<file path="config.mk">
export PLATFORM = ihp-sg13g2
export DESIGN_NAME = ka_partial_products_50bit
export DESIGN_NICKNAME = d
export VERILOG_FILES = /design/src/rtl/ka_partial_products_50bit.sv
export SDC_FILE = /design/constraint.sdc
export NUM_CORES = 1
export LEC_CHECK = 0
export BUFFER_PORTS_ARGS = -buffer_cell sg13g2_buf_1
export CAP_MARGIN = 20
export CORE_UTILIZATION = 60
export CTS_CLUSTER_DIAMETER = 40
export CTS_CLUSTER_SIZE = 5
export DETAILED_ROUTE_END_ITERATION = 10
export GPL_ROUTABILITY_DRIVEN = 0
export PLACE_DENSITY = 0.92
export SYNTH_ARGS = -nofsm -noshare
export SYNTH_HDL_FRONTEND = slang
export SYNTH_SLANG_ARGS = --single-unit
</file>
<file path="constraint.sdc">
create_clock -name clk -period 4.65 [get_ports clk]
set_input_delay 0.465 -clock clk [delete_from_list [all_inputs] [get_ports clk]]
set_output_delay 0.465 -clock clk [all_outputs]
set_load 0.03 [all_outputs]
</file>
<file path="src/rtl/ka_partial_products_50bit.sv">
// One-level Karatsuba front end for GF(2) multiplication: three
// half-width carry-less products from one shared bit-serial multiplier.
module ka_partial_products_50bit #(
    parameter int N = 50
) (
    input  logic         clk,
    input  logic         rst_n,
    input  logic         in_valid,
    output logic         in_ready,
    input  logic [N-1:0] a,
    input  logic [N-1:0] b,
    output logic         out_valid,
    input  logic         out_ready,
    output logic [N-2:0] p_lo,
    output logic [N-2:0] p_mid,
    output logic [N-2:0] p_hi
);
    localparam int H  = N / 2;
    localparam int CW = $clog2(H);

    typedef enum logic [2:0] {
        IDLE,
        MUL_LO,
        MUL_HI,
        MUL_MID,
        DONE
    } state_t;

    state_t        r_state;
    state_t        w_state_nxt;
    logic [N-1:0]  r_a;
    logic [N-1:0]  r_b;
    logic [N-2:0]  r_acc;
    logic [CW-1:0] r_cnt;
    logic [N-2:0]  r_p_lo;
    logic [N-2:0]  r_p_mid;
    logic [N-2:0]  r_p_hi;
    logic [H-1:0]  w_x;
    logic [H-1:0]  w_m;
    logic          w_mbit;
    logic [N-2:0]  w_acc_nxt;
    logic          w_accept;
    logic          w_last;

    assign in_ready  = (r_state == IDLE);
    assign out_valid = (r_state == DONE);
    assign p_lo      = r_p_lo;
    assign p_mid     = r_p_mid;
    assign p_hi      = r_p_hi;
    assign w_accept  = in_valid && in_ready;
    assign w_last    = (r_cnt == '0);

    // Operand selection for the shared multiplier, per pass
    always_comb begin
        w_x = '0;
        w_m = '0;
        unique case (r_state)
            MUL_LO: begin
                w_x = r_a[H-1:0];
                w_m = r_b[H-1:0];
            end
            MUL_HI: begin
                w_x = r_a[N-1:H];
                w_m = r_b[N-1:H];
            end
            MUL_MID: begin
                w_x = r_a[H-1:0] ^ r_a[N-1:H];
                w_m = r_b[H-1:0] ^ r_b[N-1:H];
            end
            default: ;
        endcase
    end

    assign w_mbit    = w_m[r_cnt];
    assign w_acc_nxt = {r_acc[N-3:0], 1'b0}
                     ^ (w_mbit ? {{(N-1-H){1'b0}}, w_x} : '0);

    always_comb begin
        w_state_nxt = r_state;
        unique case (r_state)
            IDLE:    if (w_accept) w_state_nxt = MUL_LO;
            MUL_LO:  if (w_last) w_state_nxt = MUL_HI;
            MUL_HI:  if (w_last) w_state_nxt = MUL_MID;
            MUL_MID: if (w_last) w_state_nxt = DONE;
            DONE:    if (out_ready) w_state_nxt = IDLE;
            default: w_state_nxt = IDLE;
        endcase
    end

    always_ff @(posedge clk or negedge rst_n) begin
        if (!rst_n) r_state <= IDLE;
        else        r_state <= w_state_nxt;
    end

    always_ff @(posedge clk or negedge rst_n) begin
        if (!rst_n) begin
            r_a     <= '0;
            r_b     <= '0;
            r_acc   <= '0;
            r_cnt   <= CW'(H - 1);
            r_p_lo  <= '0;
            r_p_mid <= '0;
            r_p_hi  <= '0;
        end else if (r_state == IDLE) begin
            if (w_accept) begin
                r_a   <= a;
                r_b   <= b;
                r_acc <= '0;
                r_cnt <= CW'(H - 1);
            end
        end else if (r_state != DONE) begin
            if (w_last) begin
                r_acc <= '0;
                r_cnt <= CW'(H - 1);
                if (r_state == MUL_LO) r_p_lo <= w_acc_nxt;
                if (r_state == MUL_HI) r_p_hi <= w_acc_nxt;
                // Fold the outer products into the middle term here
                if (r_state == MUL_MID)
                    r_p_mid <= w_acc_nxt ^ r_p_lo ^ r_p_hi;
            end else begin
                r_acc <= w_acc_nxt;
                r_cnt <= r_cnt - 1'b1;
            end
        end
    end
endmodule

</file>
==> flow_summary.toml, run 1 <==
[cts]
clock_path_buffers = 3
clockRootBuffer = "sg13g2_buf_8"
cts_hold_repair.buffers = 0
worst_skew_pair.late_latency_ns = 0.39
cts_tree = "done"
cts.htree.levels = 4
post_cts_resized = 0
post-cts-setup-buffer-count = 0
path_clk_slew_ns = 0.02
clock_sink_count = 303
cts_buffers = 81

[global_routing]
maximum_number_of_pins_on_one_net_before_global_route_repair = 17
grt_util_all_layers_pct = 12.1
globalRouteOverflowTotal = 0
global_route_wire_length_before_repair_mm = 80.6
grt_antenna_before_repair = 0
first_global_vias = 10657

[placed_design]
portBuffers = 252
dp.final_hpwl_mm = 38.4

[die]
floorplan.initialDensity_pct = 60.6
io_pins = 253
die_height_um = 241
dieWidth_um = 241
coreArea_mm2 = 0.0418
tapcell.inserted = 0
floorplan.rows = 54
die_area_mm2 = 0.0579

[sta]
fin_worst_skew_ns = 0.00839
share_of_the_cycle_needed_by_the_critical_path_after_routing_pct = 53.3
hold_viol_final = 0
worst_margin_slew_ns = 0.362
timing.final.setup_violations = 0
drv_fanout = 1
setup_repair_after_global_routing_missed_its_margin = "false"
slew_viol_final = 0
maxClockFrequency_mhz = 404
fin_crit_ns = 2.48
relSlewSlack_pct = 85.5
fin_setup_tns_ns = 0
whs_ns = 0.269

[power_and_ir_drop]
switching_share_pct = 28.0
share_seq_of_total_power_pct = 44.8
power.density_mw_per_mm2 = 399
combPwrFrac_pct = 26.9
total_leakage_power_uw = 0.958
power.internal_uw = 8950
power_share_of_the_clock_group_pct = 28.3
ir_worst_vdd_mv = 4.13
power.net_switching_uw = 3480

[worst_setup_path]
endpoint_kind = "flip-flop"
start_kind = "flip-flop"
reg2reg_setup_slack_ns = 2.17
cp.required_ns = 4.90
reg2reg_capture_point = "p_lo[17]"
crit_arrival_ns = 2.73
path_max_fanout = 8
timing.reg2reg.worst_path_depth = 12
critPathKind = "reg -> reg"
worst_r2r_startpoint = "r_state[0]"

[synth]
ys_types = 29
mappedNetlistNets = 1314
post_synth_instance_area_mm2 = 0.0253
synth-seq-area-share_pct = 58.6
ys_seq_elements = 303
syn_avg_cell_area_um2 = 20.9
synthesis.instances = 1210
dominantRegCellSynth = "sg13g2_dfrbpq_1"
synth_warnings = 1

[cells_and_area]
syn2layout_area_growth_pct = 22.9
nets = 1720
drive_gt1_share_pct = 5.91
number_of_fill_cells = 1529
num_antenna_cells = 0

[worst_hold_path]
worstHoldPathType = "in -> reg"
hold_path_depth = 2
worstHoldStart = "out_ready"
capture_endpoint_of_the_worst_hold_path = "r_state[2]"

[outcome]
failed_checks = "max-fanout violations"
run_status = "finished with violations"

[drt]
route.final.wire_length_mm = 52.5
num_vias = 10178
wl_per_cell_um = 32.3
final_antenna_net_count = 0
drt_pass1_iterations = 5
drt_iter0_drc = 568
route.detailed.vias_per_inst = 6.26
route.detailed.drc = 0

[run]
timing.max_cap.violations = 0
state kept, by name (all words and copies together) (netlist names):
signal	cells
r_a	50
r_b	50
p_hi	49
p_lo	49
p_mid	49
r_acc	48
r_cnt	5
r_state	3
critical path: stages, from the launching register on:
cell and delay [ns]:
sg13g2_dfrbpq_1 0.21, sg13g2_buf_1 0.15, sg13g2_buf_1 0.24, sg13g2_nand2_1 0.13, sg13g2_xor2_1 0.11, sg13g2_mux4_1 0.17, sg13g2_a221oi_1 0.14, sg13g2_nor3_2 0.21
sg13g2_buf_1 0.19, sg13g2_buf_1 0.24, sg13g2_nand3_1 0.23, sg13g2_xor2_1 0.21, sg13g2_a21oi_1 0.12
metrics by stage:
step | worst slack, ns | cells | instance area, um2 | utilization, % | power (uW)
floorplan | 3.12 | 1210 | 25300 | - | 7970
global placement | 2.41 | 1533 | 27400 | 65.5 | 8660
detailed placement | 2.23 | 1533 | 27400 | 65.5 | 8820
CTS | 2.23 | 1625 | 31200 | 74.5 | 12500
global route | 1.91 | 1625 | 31200 | 74.5 | 12900
finish | 2.17 | 1625 | 31200 | 74.5 | 12400
power groups by stage:
stage,Combinational (uW),Clock (uW),Sequential [uW]
after floorplan,2230,0,5750
after global placement,3110,0,5550
after detailed placement,3240,0,5590
after CTS,3340,3530,5580
after global routing,3640,3640,5670
final,3340,3520,5580
worst max-delay path by stage:
stage	from	endpoint	slack, ns	depth (start not counted)
3_3_place_gp	r_state[0]	r_acc[16]	2.41	12
4_1_cts	r_state[1]	p_lo[14]	2.23	12
2_1_floorplan	r_state[0]	r_acc[4]	3.12	11
3_5_place_dp	r_state[1]	r_acc[17]	2.23	12
5_1_grt	r_state[1]	p_lo[17]	1.91	12
6_report	r_state[0]	p_lo[17]	2.17	12
metal layers:
layer	global-route usage (%)	vias up	wire length, um
Metal1	-	5137	-
Metal2	30.9	4729	27900
Metal3	17.8	310	22000
Metal4	1.09	2	2590
Metal5	0	-	1
cell usage in the layout, fill, tap and decap left out, types with 5 or more instances in the layout:
| cell type | netlist | routed |
|---|---|---|
| sg13g2_nor2b_1 | 5 | 5 |
| sg13g2_nand2_1 | 170 | 170 |
| sg13g2_mux2_1 | 148 | 148 |
| sg13g2_inv_1 | 29 | 36 |
| sg13g2_a22oi_1 | 26 | 26 |
| sg13g2_nor2_1 | 60 | 60 |
| sg13g2_o21ai_1 | 82 | 82 |
| sg13g2_dfrbpq_1 | 303 | 303 |
| sg13g2_xor2_1 | 115 | 115 |
| sg13g2_nor3_1 | 5 | 5 |
| sg13g2_buf_1 | 36 | 397 |
| sg13g2_xnor2_1 | 81 | 81 |
| sg13g2_buf_16 | 2 | 80 |
| sg13g2_nand2_2 | 9 | 9 |
| sg13g2_nand3_1 | 29 | 29 |
| sg13g2_a21oi_1 | 53 | 53 |
kinds of logic (layout without fill, tap and decap cells):
group           Yosys count  after routing  share of synthesized area [%]
xor+xnor                196            196                           11.2
flops                   303            303                           58.6
mux                     152            152                           11.2
simple gates            289            289                           8.89
buf+inv                 103            518                           3.86
compound gates          167            167                           6.27
synth_stat cells (2+ instances only):
master / instances / area, um2
sg13g2_inv_1: 29 / 158
sg13g2_nor3_1: 5 / 45.4
sg13g2_buf_1: 36 / 261
sg13g2_buf_2: 25 / 227
sg13g2_dfrbpq_1: 303 / 14800
sg13g2_a22oi_1: 26 / 282
sg13g2_nand2_1: 170 / 1230
sg13g2_nand2_2: 9 / 98.0
sg13g2_nor2_1: 60 / 435
sg13g2_mux2_1: 148 / 2690
sg13g2_nor2b_1: 5 / 45.4
sg13g2_xnor2_1: 81 / 1180
sg13g2_o21ai_1: 82 / 744
sg13g2_a21o_1: 3 / 38.1
sg13g2_buf_8: 9 / 212
sg13g2_nand3_1: 29 / 263
sg13g2_buf_4: 2 / 29.0
sg13g2_nand2b_1: 4 / 36.3
sg13g2_a21oi_1: 53 / 481
sg13g2_a221oi_1: 3 / 43.5
sg13g2_xor2_1: 115 / 1670
sg13g2_nor4_1: 2 / 21.8
sg13g2_buf_16: 2 / 90.7
sg13g2_mux4_1: 4 / 152
layout make-up:
cell class	count	area (um2)	area share, %
clock inverters	9	52.6	0.169
multi-input cells	804	9530	30.6
repair buffers	397	2880	9.25
clock buffers	83	3700	11.9
inverters	29	158	0.507
flip-flops and latches	303	14800	47.6
(Power assumes the default switching activity.)
==> inputs of run 2 (changes only) <==
--- a/config.mk
+++ b/config.mk
@@ -7,12 +7,12 @@
 export LEC_CHECK = 0
 export BUFFER_PORTS_ARGS = -buffer_cell sg13g2_buf_1
 export CAP_MARGIN = 20
-export CORE_UTILIZATION = 60
+export CORE_UTILIZATION = 56
 export CTS_CLUSTER_DIAMETER = 40
 export CTS_CLUSTER_SIZE = 5
 export DETAILED_ROUTE_END_ITERATION = 10
 export GPL_ROUTABILITY_DRIVEN = 0
-export PLACE_DENSITY = 0.92
+export PLACE_DENSITY = 0.87
 export SYNTH_ARGS = -nofsm -noshare
 export SYNTH_HDL_FRONTEND = slang
 export SYNTH_SLANG_ARGS = --single-unit
==> constraint.sdc (replaced) <==
create_clock -name clk -period 2.4 [get_ports clk]
set_input_delay 0.24 -clock clk [delete_from_list [all_inputs] [get_ports clk]]
set_output_delay 0.24 -clock clk [all_outputs]
set_load 0.03 [all_outputs]
==> run 2 against run 1 <==
Critical path type unchanged. Power rose by 95%. Largest cell class unchanged. Count of clock-buffer cells in the layout decreased by 1. Clock power is 93% higher. The run still ends with max-fanout violations unresolved. Largest power group unchanged. Die area up 6.1%.
==> flow_summary.toml, run 2 (same netlist as run 1, synthesis figures left out) <==
[outcome]
run_status = "finished with violations"
failed_checks = "max-fanout violations"

[cells_and_area]
num_antenna_cells = 0
syn2layout_area_growth_pct = 24.0
final_cell_mix = "sg13g2_buf_1, sg13g2_dfrbpq_1, sg13g2_nand2_1, sg13g2_mux2_1, sg13g2_xor2_1"
nets = 1745
drive_gt1_share_pct = 7.10
number_of_fill_cells = 1728
most_common_cell_after_layout_fill_and_taps_aside = "sg13g2_buf_1"
largest_registers = "r_a x50, r_b x50"

[drt]
route.final.wire_length_mm = 52.9
drt_pass1_iterations = 5
drt_iter0_drc = 616
route.detailed.drc = 0
num_vias = 10213
wl_per_cell_um = 32.1
final_antenna_net_count = 0
route.detailed.vias_per_inst = 6.19

[die]
die_height_um = 248
io_pins = 253
coreArea_mm2 = 0.0441
tapcell.inserted = 0
floorplan.initialDensity_pct = 57.5
floorplan.rows = 55
die_area_mm2 = 0.0614
dieWidth_um = 248

[global_routing]
maximum_number_of_pins_on_one_net_before_global_route_repair = 17
globalRouteOverflowTotal = 0
first_global_vias = 10808
global_route_wire_length_before_repair_mm = 81.1
grt_util_all_layers_pct = 11.4
grt_antenna_before_repair = 0

[sta]
fin_setup_tns_ns = 0
fin_ws_ns = 0.213
share_of_the_cycle_needed_by_the_critical_path_after_routing_pct = 91.1
slew_viol_final = 0
drv_fanout = 1
hold_viol_final = 0
maxClockFrequency_mhz = 457
relSlewSlack_pct = 84.8
timing.final.setup_violations = 0
fin_crit_ns = 2.19
fin_worst_skew_ns = 0.0145
setup_repair_after_global_routing_missed_its_margin = "false"
worst_margin_slew_ns = 0.382

[worst_setup_path]
path_max_fanout = 8
worst_r2r_startpoint = "r_state[0]"
endpoint_kind = "flip-flop"
critPathKind = "reg -> reg"
start_kind = "flip-flop"
crit_path_start = "r_state[0]"
crit_arrival_ns = 2.43
cp.required_ns = 2.64

[power_and_ir_drop]
combPwrFrac_pct = 27.2
power.internal_uw = 17400
switching_share_pct = 28.0
ir_worst_vdd_mv = 10.4
power.net_switching_uw = 6780
total_leakage_power_uw = 1.08
power_share_of_the_clock_group_pct = 28.1
power.density_mw_per_mm2 = 770
share_seq_of_total_power_pct = 44.8

[cts]
worst_skew_pair.late_latency_ns = 0.39
path_clk_slew_ns = 0.02
cts_buffers = 81
clockRootBuffer = "sg13g2_buf_8"
cts.htree.levels = 4
cts_tree = "done"
clock_sink_count = 303
clock_path_buffers = 3
cts_hold_repair.buffers = 0

[run]
timing.max_cap.violations = 0

[placed_design]
dp.final_hpwl_mm = 39.5
place_ws_ns = 0.187
portBuffers = 252

[worst_hold_path]
worstHoldPathType = "in -> reg"
worstHoldStart = "a[12]"
==> run 2: changes by cell type in the layout (fill, tap and decap cells not counted) <==
cell            change
sg13g2_buf_2       +11
sg13g2_buf_1        +7
sg13g2_buf_4        +3
sg13g2_buf_8        +3
sg13g2_inv_1        -3
sg13g2_inv_2        +3
sg13g2_a21oi_1      -1
sg13g2_a21oi_2      +1
==> run 2: worst max-delay path, stage by stage (launching register included) <==
cell             delay [ns]
sg13g2_dfrbpq_1        0.29
sg13g2_buf_1           0.22
sg13g2_buf_1           0.19
sg13g2_buf_1           0.19
sg13g2_buf_1           0.19
sg13g2_buf_1           0.20
sg13g2_nand2_1         0.10
sg13g2_xor2_1          0.14
sg13g2_nand3_1         0.19
sg13g2_xor2_1          0.20
sg13g2_o21ai_1         0.15
==> run 2: layer usage <==
metal / wire [um] / up-vias / global-route usage (%)
Metal4: 1260 / 0 / 0.142
Metal2: 28200 / 4838 / 28.8
Metal1: - / 5184 / -
Metal3: 23400 / 191 / 17.8
Metal5: 0 / - / 0
==> run 2: power groups by stage <==
stage | combinational [uW] | clock [uW] | sequential, uW
2_1_floorplan | 4310 | 0 | 11100
3_3_place_gp | 6180 | 0 | 10800
3_5_place_dp | 6390 | 0 | 10800
4_1_cts | 6530 | 6800 | 10800
5_1_grt | 7190 | 7030 | 11000
6_report | 6570 | 6790 | 10800
==> run 2: through the flow <==
stage	std cells	instance area, um2	hold slack, ns	total power (uW)	util, %
after floorplan	1210	25300	0.292	15500	-
final	1649	31400	0.0429	24200	71.3
after detailed placement	1555	27700	0.276	17200	62.7
after CTS	1646	31400	0.0136	24200	71.2
after global routing	1649	31400	0.00207	25200	71.3
after global placement	1554	27700	0.269	17000	62.7
==> run 2: final timing paths <==
| check | slack, ns | endpoint | cells after the start |
|---|---|---|---|
| setup / recovery | 0.21 | r_acc[11] | 10 |
| hold / removal | 0.04 | r_a[12] | 2 |
| setup reg to reg | 0.21 | r_acc[11] | 10 |
| hold reg to reg | 0.28 | p_mid[40] | 2 |
| max in group asynchronous | 1.40 | p_lo[5] | 4 |
| min in group asynchronous | 0.32 | p_hi[18] | 2 |
==> run 2: cell type report <==
class | count | area [um2] | share of cell area [%]
clock buffer | 82 | 3680 | 11.7
clock inverter | 9 | 58.1 | 0.185
inverter | 29 | 158 | 0.502
multi-input combinational | 804 | 9530 | 30.3
sequential | 303 | 14800 | 47.2
timing repair buffer | 422 | 3170 | 10.1
==> run 2: what timing repair did <==
item                                    CTS  global route
endpoints found under the setup margin    0            10
setup buffers                             0             3
resized for setup                         0             1
==> inputs of run 3 (changes only) <==
--- a/config.mk
+++ b/config.mk
@@ -7,12 +7,13 @@
 export LEC_CHECK = 0
 export BUFFER_PORTS_ARGS = -buffer_cell sg13g2_buf_1
 export CAP_MARGIN = 20
-export CORE_UTILIZATION = 56
+export CORE_UTILIZATION = 57
+export CTS_BUF_LIST = sg13g2_buf_8
 export CTS_CLUSTER_DIAMETER = 40
 export CTS_CLUSTER_SIZE = 5
 export DETAILED_ROUTE_END_ITERATION = 10
 export GPL_ROUTABILITY_DRIVEN = 0
-export PLACE_DENSITY = 0.87
+export PLACE_DENSITY = 0.88
 export SYNTH_ARGS = -nofsm -noshare
 export SYNTH_HDL_FRONTEND = slang
 export SYNTH_SLANG_ARGS = --single-unit
==> run 3 against run 2 <==
The flow still finishes with violations (max-fanout violations). Sequential share of layout area rose by 1.9 points. Worst hold slack improved by 0.039 ns. Cell area fell by 3.8%. Critical path type unchanged. Die area fell by 1.5%. Wire length rose by 0.50%. Utilization fell by 2.1 points. Worst setup slack got worse by 0.016 ns. Cell count rose by 1.6%. Power fell by 8.3%. Non-clock buffer count fell by 2.
==> flow_summary.toml, run 3 (same netlist as run 1, synthesis figures left out) <==
[outcome]
run_status = "finished with violations"
failed_checks = "max-fanout violations"

[sta]
drv_fanout = 1
share_of_the_cycle_needed_by_the_critical_path_after_routing_pct = 91.8
maxClockFrequency_mhz = 454
fin_setup_tns_ns = 0
worst_margin_slew_ns = 0.453
setup_repair_after_global_routing_missed_its_margin = "false"
timing.final.setup_violations = 0
relSlewSlack_pct = 81.9
fin_crit_ns = 2.20
hold_viol_final = 0
slew_viol_final = 0
fin_worst_skew_ns = 0.00979

[cells_and_area]
final_design_area_no_fill_mm2 = 0.0302
nets = 1748
largest_registers = "r_a x50, r_b x50"
drive_gt1_share_pct = 8.17
num_antenna_cells = 0
final_cell_mix = "sg13g2_buf_1, sg13g2_dfrbpq_1, sg13g2_nand2_1, sg13g2_mux2_1, sg13g2_xor2_1"
number_of_fill_cells = 1848
most_common_cell_after_layout_fill_and_taps_aside = "sg13g2_buf_1"
syn2layout_area_growth_pct = 19.3

[worst_setup_path]
critPathKind = "reg -> reg"
reg2reg_setup_slack_ns = 0.20
start_kind = "flip-flop"
path_max_fanout = 8
worst_r2r_startpoint = "r_state[1]"
cp.required_ns = 2.59
endpoint_kind = "flip-flop"
reg2reg_capture_point = "p_lo[18]"
timing.reg2reg.worst_path_depth = 11
crit_arrival_ns = 2.39

[worst_hold_path]
worstHoldStart = "out_ready"
capture_endpoint_of_the_worst_hold_path = "r_state[2]"
hold_path_depth = 2
worstHoldPathType = "in -> reg"

[cts]
clock_sink_count = 303
path_clk_slew_ns = 0.03
clock_path_buffers = 3
worst_skew_pair.late_latency_ns = 0.33
cts_buffers = 86
cts_tree = "done"
cts.htree.levels = 4
clockRootBuffer = "sg13g2_buf_8"

[global_routing]
maximum_number_of_pins_on_one_net_before_global_route_repair = 17
grt_util_all_layers_pct = 11.6
first_global_vias = 10822
grt_antenna_before_repair = 0
global_route_wire_length_before_repair_mm = 81.8
globalRouteOverflowTotal = 0

[drt]
wl_per_cell_um = 31.7
route.final.wire_length_mm = 53.1
drt_pass1_iterations = 5
route.detailed.drc = 0
route.detailed.vias_per_inst = 6.23
num_vias = 10446
drt_iter0_drc = 728
final_antenna_net_count = 0

[die]
io_pins = 253
tapcell.inserted = 0
floorplan.rows = 55
dieWidth_um = 246
coreArea_mm2 = 0.0437
die_height_um = 246
floorplan.initialDensity_pct = 58.0
die_area_mm2 = 0.0605

[placed_design]
portBuffers = 252
dp.final_hpwl_mm = 39.8
detailed_place.area_mm2 = 0.0277

[power_and_ir_drop]
ir_worst_vdd_mv = 11.2
power.density_mw_per_mm2 = 734
total_leakage_power_uw = 1.08

[run]
timing.max_cap.violations = 0
==> run 3: cell count changes in the layout (fill, tap and decap cells not counted), sizes merged <==
cell,previous run,this run
inv,38,44
buf,504,525
==> run 3: how the worst max path moves through the flow <==
stage               start        end  cells after the start
3_3_place_gp   r_state[1]  r_acc[17]                     11
4_1_cts        r_state[0]  r_acc[15]                     11
5_1_grt        r_state[1]   p_lo[18]                     11
6_report       r_state[1]   p_lo[18]                     11
3_5_place_dp   r_state[1]  r_acc[22]                     11
2_1_floorplan  r_state[0]   r_acc[4]                     11
==> run 3: stage by stage <==
step	cells	hold WS, ns	utilization [%]	worst slack (ns)	total power, uW
3_5_place_dp	1554	0.275	63.3	0.0914	17200
6_report	1676	0.0820	69.2	0.197	22200
2_1_floorplan	1210	0.292	-	0.866	15500
5_1_grt	1676	0.0544	69.2	0.0303	23200
4_1_cts	1674	0.0671	69.1	0.160	22200
3_3_place_gp	1554	0.269	63.3	0.253	16900
==> run 3: repair_timing <==
item,4_1_cts,5_1_grt
gates resized for setup,1,1
hold endpoints to repair,0,0
pin swaps,0,2
hold buffers,0,0
setup buffers,0,2
setup endpoints to repair,1,5
==> run 3: metal layers <==
metal	share of wire [%]	routed length, um	GRT usage (%)	vias up
Metal2	53	28400	29.8	4949
Metal4	3.3	1750	0.208	4
Metal5	0.021	11	0	-
Metal1	-	-	-	5213
Metal3	43	23000	17.5	280
==> run 3: area by class of cell <==
class	count	area (um2)	share of cell area, %
Clock buffer	105	2480	8.19
Clock inverter	15	87.1	0.288
Multi-Input combinational cell	804	9530	31.5
Inverter	29	158	0.522
Sequential cell	303	14800	49.1
Timing Repair Buffer	420	3150	10.4
==> run 3: power breakdown <==
group          switching (uW)  internal [uW]  total (uW)
Clock                    1630           3210        4840
Sequential               1110           9700       10800
Combinational            3740           2800        6550
Total                    6490          15700       22200
==> run 3: worst max-delay path, cell delays in order, from the launching register on <==
cell and delay [ns]:
sg13g2_dfrbpq_1 0.25, sg13g2_buf_2 0.17, sg13g2_buf_1 0.14, sg13g2_nand2_1 0.10, sg13g2_xor2_1 0.11, sg13g2_mux4_1 0.19
sg13g2_a221oi_1 0.11, sg13g2_a21oi_2 0.23, sg13g2_buf_2 0.21, sg13g2_nand3_1 0.20, sg13g2_xor2_1 0.21, sg13g2_a21oi_1 0.13
